--- config.mk ---
export PLATFORM = ihp-sg13g2
export DESIGN_NAME = matrix_fifo_reader
export DESIGN_NICKNAME = d
export VERILOG_FILES = /design/src/rtl/matrix_fifo_pkg.sv /design/src/rtl/stream_skid_buf.sv /design/src/rtl/matrix_fifo_reader.sv
export SDC_FILE = /design/constraint.sdc
export NUM_CORES = 1
export LEC_CHECK = 0
export BUFFER_PORTS_ARGS = -buffer_cell sg13g2_buf_2
export CAP_MARGIN = 20
export CORE_UTILIZATION = 63
export DETAILED_ROUTE_END_ITERATION = 10
export PLACE_DENSITY = 0.85
export SETUP_SLACK_MARGIN = 0.5
export SLEW_MARGIN = 20
export SYNTH_ARGS = -nofsm -noshare
export SYNTH_HDL_FRONTEND = slang
export SYNTH_SLANG_ARGS = --single-unit
--- constraint.sdc ---
create_clock -name rd_clk -period 3 [get_ports rd_clk]
set_input_delay 0.6 -clock rd_clk [delete_from_list [all_inputs] [get_ports rd_clk]]
set_output_delay 0.6 -clock rd_clk [all_outputs]
set_load 0.005 [all_outputs]
--- src/rtl/matrix_fifo_pkg.sv ---
// Shared types and constants for the matrix FIFO reader: FSM state encoding,
// default geometry and the bit positions of the per-beat sideband tags.
package matrix_fifo_pkg;

  typedef enum logic [1:0] {
    ST_IDLE = 2'd0,
    ST_RUN  = 2'd1,
    ST_GAP  = 2'd2,
    ST_DONE = 2'd3
  } state_e;

  localparam int DEF_DATA_WIDTH = 8;
  localparam int DEF_H_ACTIVE   = 640;
  localparam int DEF_V_ACTIVE   = 480;
  localparam int DEF_LINE_GAP   = 4;

  // Tags ride in the low bits of each buffered beat, data above them.
  localparam int TAG_SOF = 0;
  localparam int TAG_EOL = 1;
  localparam int TAG_EOF = 2;
  localparam int TAG_W   = 3;

  localparam int CNT_W = 12;
  localparam int GAP_W = 8;

endpackage

--- src/rtl/stream_skid_buf.sv ---
// Two-entry registered skid buffer. Entry 0 is always the output head, so a
// beat written into an empty buffer is presented on the following cycle.
module stream_skid_buf #(
  parameter int W = 11
) (
  input  logic         clk_i,
  input  logic         rst_ni,
  input  logic         clear_i,
  input  logic         in_valid_i,
  input  logic [W-1:0] in_data_i,
  output logic         in_ready_o,
  output logic         out_valid_o,
  input  logic         out_ready_i,
  output logic [W-1:0] out_data_o
);

  logic [1:0]   cnt_q, cnt_d;
  logic [W-1:0] m0_q, m0_d, m1_q, m1_d;
  logic         push, take;

  assign push        = in_valid_i;
  assign take        = out_valid_o & out_ready_i;
  assign out_valid_o = (cnt_q != 2'd0);
  assign in_ready_o  = (cnt_q != 2'd2);
  assign out_data_o  = m0_q;

  always_comb begin
    cnt_d = cnt_q;
    m0_d  = m0_q;
    m1_d  = m1_q;
    if (clear_i) begin
      cnt_d = 2'd0;
    end else begin
      case ({push, take})
        2'b10: begin
          if (cnt_q == 2'd0) m0_d = in_data_i;
          else               m1_d = in_data_i;
          cnt_d = cnt_q + 2'd1;
        end
        2'b01: begin
          m0_d  = m1_q;
          cnt_d = cnt_q - 2'd1;
        end
        2'b11: begin
          // Occupancy unchanged: new beat lands behind whatever remains.
          if (cnt_q == 2'd1) begin
            m0_d = in_data_i;
          end else begin
            m0_d = m1_q;
            m1_d = in_data_i;
          end
        end
        default: ;
      endcase
    end
  end

  always_ff @(posedge clk_i or negedge rst_ni) begin
    if (!rst_ni) begin
      cnt_q <= 2'd0;
      m0_q  <= '0;
      m1_q  <= '0;
    end else begin
      cnt_q <= cnt_d;
      m0_q  <= m0_d;
      m1_q  <= m1_d;
    end
  end

endmodule

--- src/rtl/matrix_fifo_reader.sv ---
// Reads one H_ACTIVE x V_ACTIVE frame out of a prefetch FIFO per start pulse,
// inserting LINE_GAP idle cycles between lines and tagging sof/eol/eof.
module matrix_fifo_reader
  import matrix_fifo_pkg::*;
#(
  parameter int DATA_WIDTH = DEF_DATA_WIDTH,
  parameter int H_ACTIVE   = DEF_H_ACTIVE,
  parameter int V_ACTIVE   = DEF_V_ACTIVE,
  parameter int LINE_GAP   = DEF_LINE_GAP
) (
  input  logic                  rd_clk,
  input  logic                  rd_rst_n,
  input  logic                  start,
  input  logic                  clear,
  input  logic                  fifo_rd_vld,
  input  logic [DATA_WIDTH-1:0] fifo_rd_data,
  output logic                  fifo_rd_en,
  output logic [DATA_WIDTH-1:0] m_data,
  output logic                  m_valid,
  input  logic                  m_ready,
  output logic                  m_sof,
  output logic                  m_eol,
  output logic                  m_eof,
  output logic                  busy,
  output logic                  frame_done
);

  localparam int BW = DATA_WIDTH + TAG_W;
  localparam logic [CNT_W-1:0] X_LAST   = CNT_W'(H_ACTIVE - 1);
  localparam logic [CNT_W-1:0] Y_LAST   = CNT_W'(V_ACTIVE - 1);
  localparam logic [GAP_W-1:0] GAP_LAST = GAP_W'(LINE_GAP - 1);

  state_e             state_q, state_d;
  logic [CNT_W-1:0]   x_q, x_d, y_q, y_d;
  logic [GAP_W-1:0]   gap_q, gap_d;
  logic               x_last, y_last, pop;
  logic               skid_rdy, skid_vld;
  logic [BW-1:0]      pop_beat, out_beat;

  assign x_last = (x_q == X_LAST);
  assign y_last = (y_q == Y_LAST);

  // clear also blocks the pop so the FIFO head survives for the next frame.
  assign pop        = fifo_rd_vld & (state_q == ST_RUN) & skid_rdy & ~clear;
  assign fifo_rd_en = pop;

  always_comb begin
    pop_beat                = '0;
    pop_beat[BW-1:TAG_W]    = fifo_rd_data;
    pop_beat[TAG_SOF]       = (x_q == '0) & (y_q == '0);
    pop_beat[TAG_EOL]       = x_last;
    pop_beat[TAG_EOF]       = x_last & y_last;
  end

  always_comb begin
    state_d = state_q;
    x_d     = x_q;
    y_d     = y_q;
    gap_d   = gap_q;
    if (clear) begin
      state_d = ST_IDLE;
      x_d     = '0;
      y_d     = '0;
      gap_d   = '0;
    end else begin
      case (state_q)
        ST_IDLE: if (start) state_d = ST_RUN;
        ST_RUN: begin
          if (pop) begin
            if (x_last) begin
              x_d = '0;
              if (y_last) begin
                y_d     = '0;
                state_d = ST_DONE;
              end else begin
                y_d = y_q + 1'b1;
                if (LINE_GAP > 0) state_d = ST_GAP;
              end
            end else begin
              x_d = x_q + 1'b1;
            end
          end
        end
        ST_GAP: begin
          if (gap_q == GAP_LAST) begin
            gap_d   = '0;
            state_d = ST_RUN;
          end else begin
            gap_d = gap_q + 1'b1;
          end
        end
        ST_DONE: state_d = ST_IDLE;
        default: state_d = ST_IDLE;
      endcase
    end
  end

  always_ff @(posedge rd_clk or negedge rd_rst_n) begin
    if (!rd_rst_n) begin
      state_q <= ST_IDLE;
      x_q     <= '0;
      y_q     <= '0;
      gap_q   <= '0;
    end else begin
      state_q <= state_d;
      x_q     <= x_d;
      y_q     <= y_d;
      gap_q   <= gap_d;
    end
  end

  stream_skid_buf #(.W(BW)) u_skid (
    .clk_i       (rd_clk),
    .rst_ni      (rd_rst_n),
    .clear_i     (clear),
    .in_valid_i  (pop),
    .in_data_i   (pop_beat),
    .in_ready_o  (skid_rdy),
    .out_valid_o (skid_vld),
    .out_ready_i (m_ready),
    .out_data_o  (out_beat)
  );

  assign m_valid    = skid_vld;
  assign m_data     = out_beat[BW-1:TAG_W];
  assign m_sof      = skid_vld & out_beat[TAG_SOF];
  assign m_eol      = skid_vld & out_beat[TAG_EOL];
  assign m_eof      = skid_vld & out_beat[TAG_EOF];
  assign busy       = (state_q != ST_IDLE) | skid_vld;
  assign frame_done = (state_q == ST_DONE);

endmodule
# Yosys cells after proc, flatten, opt, wreduce, memory -nomap -nowiden
# Cells that the tools add are included.
[totals]
ff_bits = 58
in_bits = 14
output_inout_bits = 15
[op_classes]
eq_ne = 18
add_sub_neg = 5
n_reduce_logical = 18
bitwise = 11
n_mux = 27
[ops]
columns = ["op", "n"]
rows = [
  ["$mux W12", 9],
  ["$mux W11", 4],
  ["$pmux W11 S3", 1],
  ["$add A12 B1 Y12 const B", 2],
  ["$logic_not A12 Y1", 2],
  ["$mux W8", 3],
  ["$pmux W11 S2", 1],
  ["$reduce_bool A2 Y1", 7],
  ["$eq A12 B10 Y1 const B", 1],
  ["$eq A12 B9 Y1 const B", 1],
  ["$mux W2", 6],
  ["$and A1 B1 Y1", 9],
  ["$ne A3 B3 Y1 const B", 3],
  ["$add A8 B1 Y8 const B", 1],
  ["$eq A2 B2 Y1 const B", 4],
  ["$eq A8 B2 Y1 const B", 1],
  ["$pmux W2 S4", 1],
  ["$reduce_and A4 Y1", 2],
  ["$eq A2 B1 Y1 const B", 3],
  ["$ne A2 B2 Y1 const B", 3],
  ["$reduce_and A3 Y1", 2],
  ["$reduce_bool A3 Y1", 2],
  ["$logic_not A2 Y1", 2],
  ["$pmux W2 S2", 1],
  ["other kinds (8)", 8],
]

# Logic depth before layout (Yosys ltp)
# Gate-level depths: netlist of the first run.
[depth]
word_depth = 7
mapped_depth = 6
depth_no_buf = 5

# By module
# A second synthesis of the first run with hierarchy kept.
[hier_totals]
hier_cells = 280
hier_area_um2 = 5376.1
[modules_own_cells]
columns = ["module", "cells_each", "n_inst", "area_per_inst_um2"]
rows = [
  ["matrix_fifo_reader", 201, 1, 3338.5],
  ["stream_skid_buf", 79, 1, 2037.6],
]

# Worst setup path before layout of the first run
# OpenSTA, ideal clock, no wires.
[synth_path]
kind = "input -> output"
start = "input port clear"
end = "output port fifo_rd_en"
required_ps = 2400
path_buffers = 1
slack_ps = 1358
stages = 3
arrival_time_ps = 1042
cell_sequence = "nand2b_1 -> nor3_2 -> buf_2"
[synth_between]
elab_chain_cells = 2
[synth_lines]
columns = ["element", "line_no", "source"]
rows = [
  ["from (decl)", "matrix_fifo_reader.sv:14", "input logic clear,"],
  ["$not A1 Y1 (no line)", "--", ""],
  ["$and A1 B1 Y1", "matrix_fifo_reader.sv:44", "assign pop = fifo_rd_vld & (state_q == ST_RUN) & skid_rdy & ~clear;"],
  ["to (decl)", "matrix_fifo_reader.sv:17", "output logic fifo_rd_en,"],
]
# No other way between the ends.

# Worst setup path in the final report of the first run
# Same ends and word-level chain as after synthesis.

==> flow_summary_export.csv, run 1 <==
group,metric,value,unit
floorplanning,core.rowCount,24,
global_routing,grt_start_max_net_pins,17,
finish,antenna-diode-count,0,
yosys,ranking_of_synthesized_cells_by_area,"dfrbpq_1 (52%), mux2_1 (10%), xor2_1 (4.0%)",
floorplanning,initial_core_util,0.650,
timing,hold_viol,0,
timing,drv_fanout,1,
global_routing,grt.total_usage,0.0807,
routing,detail_route.wl_per_cell,25.1,um
finish,design_area,6100,um2
critical_path,worstSetupEndpointType,"primary output",
yosys,postSynthCellCount,300,
timing,fin_skew,3.43,ps
critical_path,rrSetupSlack,1320,ps
finish,nets,362,
global_routing,antenna_found_initial,0,
timing,period_minus_slack,2230,ps
critical_path,worstSetupStartpointType,"primary input",
critical_path,cp_data_arrival_time,1630,ps
power,power.density,314,nW/um2
min_path,hp-class,"reg -> reg",
clocking,ctsResizeCount,0,
power,power.static_leakage,181,nW
min_path,hold_path.startpoint,"u_skid.m1_q[2]$_DFFE_PN0P_",
placed_design,setup_ws_pre_cts,803,ps
routing,routed-via-count,2287,
critical_path,cp.required,2400,ps
clocking,postCtsSetupBuffers,0,
placed_design,buffer_ports.inserted,28,
yosys,synth_ff_type,"dfrbpq_1",
floorplanning,die_area,16300,um2
clocking,numClockSinks,58,
yosys,syn-mean-instance-area,18.1,um2
routing,drt_pass1_iterations,4,
floorplanning,ioPinCount,29,
timing,final.setup.tns,0,ps
finish,layout-drive-gt1-share,0.139,
critical_path,r2r_start,"state_q[0]$_DFFE_PN0P_",
yosys,post_synth_instance_area,5430,um2
clocking,hold_buffers,0,
yosys,post-synth-top-area-cell,"dfrbpq_1",
routing,post-route-drc-count,0,
flow_run,cap_viol_max_count,0,
finish,layout.area.seq,2840,um2
yosys,ys.warnings.count,1,
min_path,min_delay_worst_endpoint,"u_skid.m1_q[2]$_DFFE_PN0P_",
yosys,synth.net_count,314,
critical_path,r2r.worst_path.cells,6,
timing,min_period_over_period,0.745,
yosys,synth_top_area_frac,0.523,
power,ir_drop,1.41,mV
critical_path,r2r_end,"u_skid.out_data_o[8]$_DFFE_PN0P_",
power,design_power_total,1.92,mW
timing,achievable-frequency,0.448,GHz
critical_path,timing_worst_setup_path_type,"in -> out",
floorplanning,inserted_tap_cell_count,0,
finish,final_util,0.730,
yosys,part_of_the_yosys_area_used_for_sequential_elements,0.523,
status,violations,"fanout limit",
finish,area_occupied_by_multi_input_gates,2390,um2
clocking,h-tree-depth,4,
timing,timing.max_slew.rel_slack,0.808,
clocking,cts.path.max_buffers,2,
clocking,insertion_delay,330,ps
placed_design,place_congestion,0.447,
placed_design,detailed_place_hpwl,6490,um
clocking,tritoncts_clock_tree,"built",
floorplanning,die_h,128,um
routing,antenna_left,0,
timing,rsz_0062_raised_after_global_routing,"no",
clocking,cts_made_buffers,17,
min_path,worstHoldPathCells,2,
clocking,cts.root.buffer_cell,"buf_4",
status,outcome,"finished, violations left",
clocking,clkSlewWorstSetupHoldPaths,30,ps
floorplanning,core_area,8360,um2
timing,timing.final.ws_setup,766,ps
global_routing,first_pass_grt_wire_length,14600,um
critical_path,critical_path.max_fanout,8,
finish,layout.filler_cells,364,
routing,viasPerCell,6.50,
finish,area.growth.synth_to_final,12.4,%
yosys,synth_seq_cells,58,
placed_design,dpl-instance-area,5680,um2
yosys,netlist-cell-type-count,28,
global_routing,global_route.overflow_total,0,
floorplanning,die_width,128,um
routing,finalWirelength,8830,um
timing,worst_slew_pin_slew,481,ps
global_routing,grt_pass1_vias,2426,
timing,final_setup_fails,0,
routing,detailedRoute.firstIterationViolations,172,
timing,drv_slew,0,
power by group:
part	internal [mW]	switching [mW]
Combinational	0.0739	0.0549
Sequential	1.14	0.0240
Clock	0.407	0.220
Total	1.62	0.299
kinds of logic (layout without fill, tap and decap cells):
group,count (synthesis),after routing,synth area share
mux,31,31,0.104
compound gates,37,37,0.0625
flops,58,58,0.523
buf+inv,27,79,0.0361
simple gates,128,128,0.224
xor+xnor,19,19,0.0508
per-layer routing:
layer / GRT usage / share of wire / wire length, um / vias to the layer above
Metal5: 0 / 0 / 0 / -
Metal4: 0 / 0.021 / 186 / 0
Metal3: 0.124 / 0.43 / 3780 / 44
Metal2: 0.208 / 0.55 / 4860 / 1046
Metal1: - / - / - / 1197
per-stage QoR:
step	hold slack, ps	instances
after global placement	273	329
final	293	352
after CTS	292	352
after detailed placement	283	329
after floorplan	263	300
after global routing	317	352
flip-flops by register name, summed over array words and instances, names as in the netlist:
register and cells:
u_skid.cnt_q 2, u_skid.m1_q 11, x_q 12, state_q 2
gap_q 8, y_q 12, u_skid.out_data_o 11
cell type report:
cell class | instances | share of cell area
Sequential cell | 58 | 0.466
Clock inverter | 6 | 0.00535
Multi-Input combinational cell | 215 | 0.392
Clock buffer | 17 | 0.0642
Timing Repair Buffer | 48 | 0.0654
Inverter | 8 | 0.00714
cell usage in the layout, fill, tap and decap left out, drive strengths merged, types with 14 or more instances in the layout:
cell type	netlist	layout
nor2	29	29
o21ai	17	17
buf	19	65
dfrbpq	58	58
nand2	18	18
inv	8	14
xor2	15	15
mux2	31	31
a21oi	19	19
synthesized netlist by cell type (all sizes together) (7+ instances only):
cell type / number
nor3: 7
mux2: 31
inv: 8
nand3: 12
nor2: 29
nand4: 12
dfrbpq: 58
nor4: 9
nand2: 18
a21oi: 19
buf: 19
xor2: 15
nor2b: 12
o21ai: 17
how the worst max path moves through the flow:
stage                     startpoint         end  slack, ps  cells past startpoint
after CTS                      clear  fifo_rd_en        790                      6
after detailed placement       clear  fifo_rd_en        800                      6
after global routing           clear  fifo_rd_en        700                      6
final                          clear  fifo_rd_en        770                      6
after floorplan                clear  fifo_rd_en       1360                      3
after global placement         clear  fifo_rd_en        840                      6
worst max-delay path, stage by stage:
cell and delay (ps):
buf_2 100, buf_1 150, nand2b_1 190, nor3_2 270
buf_1 210, buf_2 110
No activity file was read; power rests on OpenSTA's default activity.
==> run 2: changes to the inputs <==
--- a/config.mk
+++ b/config.mk
@@ -7,9 +7,9 @@
 export LEC_CHECK = 0
 export BUFFER_PORTS_ARGS = -buffer_cell sg13g2_buf_2
 export CAP_MARGIN = 20
-export CORE_UTILIZATION = 63
+export CORE_UTILIZATION = 53
 export DETAILED_ROUTE_END_ITERATION = 10
-export PLACE_DENSITY = 0.85
+export PLACE_DENSITY = 0.75
 export SETUP_SLACK_MARGIN = 0.5
 export SLEW_MARGIN = 20
 export SYNTH_ARGS = -nofsm -noshare
==> constraint.sdc (replaced) <==
create_clock -name rd_clk -period 1.85 [get_ports rd_clk]
set_input_delay 0.37 -clock rd_clk [delete_from_list [all_inputs] [get_ports rd_clk]]
set_output_delay 0.37 -clock rd_clk [all_outputs]
set_load 0.005 [all_outputs]
==> flow_summary_export.csv, run 2 (synthesis results as in run 1) <==
group,metric,value,unit
status,outcome,"finished, violations left",
status,violations,"fanout limit",
critical_path,crit_family,"simple AND/OR/NAND/NOR gates",
critical_path,critical-path-slowest-cell,"nand2b_1",
finish,final-instance-count-excl-fill,388,
floorplanning,die_h,136,um
power,netSwitchingPower,0.492,mW
routing,antenna_left,0,
timing,drv_fanout,1,
clocking,cts_made_buffers,17,
timing,achievable-frequency,0.744,GHz
global_routing,global_route.overflow_total,0,
clocking,cts.root.buffer_cell,"buf_4",
finish,layout-drive-gt1-share,0.204,
timing,drv_slew,0,
clocking,insertion_delay,330,ps
power,p_seq_frac,0.601,
power,combinationalPowerShare,0.071,
floorplanning,die_width,136,um
finish,largestRegisters,"x_q: 12 flops, y_q: 12 flops",
routing,viasPerCell,6.22,
placed_design,place_congestion,0.448,
routing,route.metal4.wl,278,um
floorplanning,core_area,9910,um2
timing,fin_skew,8.36,ps
clocking,hold_buffers,0,
global_routing,grt_start_max_net_pins,17,
flow_run,cap_viol_max_count,0,
critical_path,critical_path.max_fanout,4,
timing,final.setup.tns,0,ps
power,power.density,483,nW/um2
routing,wl_metal3,3890,um
power,power_frac_clock,0.328,
finish,layout_commonest_cell,"dfrbpq_1",
timing,worst_slew_pin_slew,328,ps
critical_path,cp_data_arrival_time,970,ps
min_path,hp-class,"in -> reg",
clocking,tritoncts_clock_tree,"built",
global_routing,grt_pass1_vias,2454,
timing,timing.final.ws_setup,506,ps
placed_design,dpl-instance-area,5760,um2
power,power.switching_fraction,0.157,
global_routing,grt.total_usage,0.0696,
finish,nets,398,
clocking,clkSlewWorstSetupHoldPaths,30,ps
critical_path,worstSetupStartpointType,"primary input",
power,ir_drop,7.29,mV
global_routing,antenna_found_initial,0,
timing,final_setup_fails,0,
routing,wirelength_metal2,4950,um
timing,timing.max_slew.rel_slack,0.869,
placed_design,detailed_place_hpwl,6400,um
critical_path,timing_worst_setup_path_type,"in -> out",
timing,hold_viol,0,
timing,min_period_over_period,0.726,
critical_path,crit_start,"clear",
routing,detailedRoute.firstIterationViolations,197,
clocking,cts.path.max_buffers,2,
global_routing,first_pass_grt_wire_length,14400,um
floorplanning,die_area,18600,um2
finish,layout.filler_cells,458,
critical_path,cp.required,1480,ps
clocking,numClockSinks,58,
finish,mostFrequentLayoutCells,"dfrbpq_1 (51), buf_1 (41), buf_2 (40)",
placed_design,setup_ws_pre_cts,310,ps
routing,drt_pass1_iterations,4,
floorplanning,core.rowCount,26,
floorplanning,inserted_tap_cell_count,0,
critical_path,crit_path_max_incr_delay,170,ps
power,power.static_leakage,259,nW
routing,routed-via-count,2415,
min_path,hold_path.startpoint,"fifo_rd_data[2]",
finish,area.growth.synth_to_final,19.2,%
timing,period_minus_slack,1340,ps
critical_path,r2r_start,"u_skid.cnt_q[1]$_DFFE_PN0P_",
finish,antenna-diode-count,0,
routing,finalWirelength,9120,um
critical_path,worstSetupEndpointType,"primary output",
critical_path,cell_by_cell_listing_of_the_critical_path,"buf_2 -> nand2b_1 -> nor3_2 -> buf_2 -> buf_2",
floorplanning,ioPinCount,29,
placed_design,buffer_ports.inserted,28,
power,power_report.internal_total,2.64,mW
critical_path,worstPathBufferInverterCount,3,
clocking,h-tree-depth,4,
finish,design_area,6470,um2
routing,post-route-drc-count,0,
floorplanning,initial_core_util,0.548,
critical_path,cp_common_cell,"buf_2",
placed_design,dp_cell_count,338,
routing,detail_route.wl_per_cell,23.5,um
timing,rsz_0062_raised_after_global_routing,"yes",
[run 2: cell types whose count changed in the layout (fill, tap and decap cells not counted), moves of 4 or more]
cell,previous run,this run
buf_1,20,41
buf_2,28,40
dfrbpq_1,58,51
dfrbpq_2,0,7
nor2b_1,12,8
nor2b_2,0,4
[run 2: per-stage QoR]
stage           util  total power, mW  hold WS [ps]
4_1_cts        0.638             3.14           223
6_report       0.653             3.13           239
3_3_place_gp   0.582             2.10           274
2_1_floorplan      -             2.02           263
5_1_grt        0.653             3.24           211
3_5_place_dp   0.582             2.11           285
[run 2: metal layers]
| metal | up-vias | track usage | share of wire |
|---|---|---|---|
| Metal2 | 1099 | 0.177 | 0.54 |
| Metal4 | 0 | 0.00255 | 0.030 |
| Metal3 | 48 | 0.107 | 0.43 |
| Metal5 | - | 0 | 0 |
| Metal1 | 1268 | - | - |
[run 2: final timing paths]
check,end,slack [ps],cells past startpoint
worst max-delay path,fifo_rd_en,510,5
worst min-delay path,u_skid.m1_q[5]$_DFFE_PN0P_,240,2
worst max register to register,y_q[2]$_DFFE_PN0P_,540,9
worst min register to register,u_skid.m1_q[2]$_DFFE_PN0P_,290,2
max in group asynchronous,y_q[8]$_DFFE_PN0P_,1080,3
min in group asynchronous,gap_q[4]$_DFFE_PN0P_,250,1
[run 2: power by group through the flow]
stage	combinational, mW	sequential, mW	clock [mW]
after floorplan	0.133	1.88	0
after global placement	0.208	1.89	0
after detailed placement	0.212	1.90	0
after CTS	0.222	1.88	1.04
after global routing	0.246	1.89	1.10
final	0.222	1.88	1.02
[run 2: cell type report]
class	instances	area, um2	share of cell area
multi-input combinational	215	2430	0.375
clock inverter	6	32.7	0.00505
timing repair buffer	84	722	0.112
inverter	8	43.5	0.00673
sequential	58	2850	0.441
clock buffer	17	392	0.0606
[run 2: what timing repair did]
| action | in CTS | in global routing |
|---|---|---|
| setup endpoints to repair | 16 | 34 |
| pin swaps | 4 | 4 |
| cloned | 0 | 0 |
| resized for setup | 10 | 14 |
| setup buffers | 14 | 13 |
==> run 3: changes to the inputs <==
--- a/config.mk
+++ b/config.mk
@@ -7,9 +7,9 @@
 export LEC_CHECK = 0
 export BUFFER_PORTS_ARGS = -buffer_cell sg13g2_buf_2
 export CAP_MARGIN = 20
-export CORE_UTILIZATION = 53
+export CORE_UTILIZATION = 59
 export DETAILED_ROUTE_END_ITERATION = 10
-export PLACE_DENSITY = 0.75
+export PLACE_DENSITY = 0.8
 export SETUP_SLACK_MARGIN = 0.5
 export SLEW_MARGIN = 20
 export SYNTH_ARGS = -nofsm -noshare
==> constraint.sdc (replaced) <==
create_clock -name rd_clk -period 1.3 [get_ports rd_clk]
set_input_delay 0.26 -clock rd_clk [delete_from_list [all_inputs] [get_ports rd_clk]]
set_output_delay 0.26 -clock rd_clk [all_outputs]
set_load 0.005 [all_outputs]
==> flow_summary_export.csv, run 3 (synthesis results as in run 1) <==
group,metric,value,unit
clocking,h-tree-depth,4,
clocking,tritoncts_clock_tree,"built",
timing,min_period_over_period,0.965,
clocking,cts_made_buffers,17,
floorplanning,ioPinCount,29,
critical_path,cp.required,1040,ps
timing,fin_skew,7.31,ps
floorplanning,die_width,131,um
finish,final-instance-count-excl-fill,446,
floorplanning,initial_core_util,0.602,
timing,drv_fanout,1,
timing,achievable-frequency,0.797,GHz
clocking,numClockSinks,58,
finish,layout_commonest_cell,"buf_1",
timing,rsz_0062_raised_after_global_routing,"yes",
placed_design,dp_cell_count,354,
finish,largestRegisters,"x_q: 12 flops, y_q: 12 flops",
timing,drv_slew,0,
global_routing,first_pass_grt_wire_length,17600,um
finish,layout.filler_cells,295,
placed_design,setup_ws_pre_cts,19.6,ps
finish,area.growth.synth_to_final,34.9,%
critical_path,crit_path_max_incr_delay,190,ps
timing,period_minus_slack,1250,ps
global_routing,global_route.overflow_total,0,
clocking,cts.root.buffer_cell,"buf_4",
global_routing,grt_start_max_net_pins,17,
clocking,insertion_delay,330,ps
timing,worst_slew_pin_slew,247,ps
critical_path,timing_worst_setup_path_type,"reg -> out",
status,violations,"fanout limit",
critical_path,critical-path-slowest-cell,"dfrbpq_2",
critical_path,worstSetupEndpointType,"primary output",
finish,final_util,0.811,
floorplanning,die_h,131,um
finish,layout-drive-gt1-share,0.323,
timing,final_setup_fails,0,
placed_design,place_congestion,0.484,
routing,post-route-drc-count,0,
finish,nets,449,
critical_path,worstSetupStartpointType,"flip-flop",
placed_design,dpl-instance-area,5930,um2
timing,hold_viol,0,
global_routing,grt.total_usage,0.0923,
min_path,hp-class,"in -> reg",
power,power.static_leakage,178,nW
finish,antenna-diode-count,0,
clocking,cts.path.max_buffers,2,
routing,detailedRoute.firstIterationViolations,258,
placed_design,detailed_place_hpwl,6830,um
timing,timing.max_slew.rel_slack,0.901,
critical_path,cp_data_arrival_time,990,ps
clocking,clkSlewWorstSetupHoldPaths,30,ps
routing,finalWirelength,11900,um
status,outcome,"finished, violations left",
finish,design_area,7320,um2
finish,mostFrequentLayoutCells,"buf_1 (73), buf_2 (50), dfrbpq_1 (44)",
floorplanning,core_area,9030,um2
floorplanning,die_area,17100,um2
power,ir_drop,6.89,mV
global_routing,antenna_found_initial,0,
global_routing,grt_pass1_vias,2719,
floorplanning,inserted_tap_cell_count,0,
routing,viasPerCell,6.37,
flow_run,cap_viol_max_count,0,
critical_path,cp_common_cell,"buf_8",
timing,timing.final.ws_setup,45.6,ps
routing,detail_route.wl_per_cell,26.7,um
routing,routed-via-count,2841,
routing,antenna_left,0,
routing,drt_pass1_iterations,5,
power,design_power_total,4.70,mW
critical_path,cell_by_cell_listing_of_the_critical_path,"nor2b_2 -> nor3_2 -> buf_2 -> buf_8 -> buf_8",
power,power.density,641,nW/um2
critical_path,critical_path.max_fanout,2,
floorplanning,core.rowCount,25,
placed_design,buffer_ports.inserted,28,
## run 3: changes by cell type in the layout (fill, tap and decap cells not counted), moves of 7 or more
cell / delta
buf_1: +32
dfrbpq_1: -7
nand2_2: +8
buf_8: +12
dfrbpq_2: +7
nand2_1: -8
buf_2: +10
a21oi_2: +11
a21oi_1: -11
## run 3: final timing paths
| check | slack (ps) | cells after the start | end | start |
|---|---|---|---|---|
| hold reg to reg | 300 | 2 | u_skid.m1_q[2]$_DFFE_PN0P_ | u_skid.m1_q[2]$_DFFE_PN0P_ |
| max in group asynchronous | 710 | 3 | u_skid.m1_q[10]$_DFFE_PN0P_ | rd_rst_n |
| min in group asynchronous | 190 | 1 | y_q[2]$_DFFE_PN0P_ | rd_rst_n |
| setup / recovery | 50 | 5 | fifo_rd_en | u_skid.cnt_q[1]$_DFFE_PN0P_ |
| hold / removal | 130 | 2 | u_skid.m1_q[6]$_DFFE_PN0P_ | fifo_rd_data[3] |
| setup reg to reg | 80 | 7 | u_skid.out_data_o[3]$_DFFE_PN0P_ | state_q[1]$_DFFE_PN0P_ |
## run 3: stage by stage
stage	setup TNS [ps]	hold WS, ps
final	0	126
after global routing	-14.2	99.1
after global placement	0	274
after floorplan	0	263
after detailed placement	0	278
after CTS	0	110
## run 3: final cells by class
class	instances	area, um2	share of cell area
Multi-Input combinational cell	215	2600	0.355
Timing Repair Buffer	135	1340	0.182
Clock buffer	24	443	0.0604
Inverter	8	49.0	0.00669
Clock inverter	6	32.7	0.00446
Sequential cell	58	2870	0.391
## run 3: worst max-delay path, delay by kind of cell, from the launching register on
kind / cells / cell delay [ps]
flip-flops: 1 / 190
buffers and inverters: 3 / 260
AND/OR/NAND/NOR: 2 / 220
## run 3: repair_timing
action / CTS / global route
pin swaps: 20 / 21
endpoints found under the setup margin: 72 / 73
setup buffers: 48 / 14
resized for setup: 54 / 40
hold buffers: 0 / 0
## run 3: per-layer routing
metal,global-route usage,vias up,routed length [um]
Metal5,0,-,16
Metal4,0.00413,7,864
Metal3,0.127,153,4420
Metal2,0.257,1299,6610
Metal1,-,1382,-
## run 3: where the power goes
| group | internal [mW] | switching [mW] | total, mW |
|---|---|---|---|
| registers | 2.63 | 0.0570 | 2.68 |
| clock network | 1.00 | 0.572 | 1.57 |
| logic | 0.253 | 0.188 | 0.441 |
| total | 3.88 | 0.817 | 4.70 |
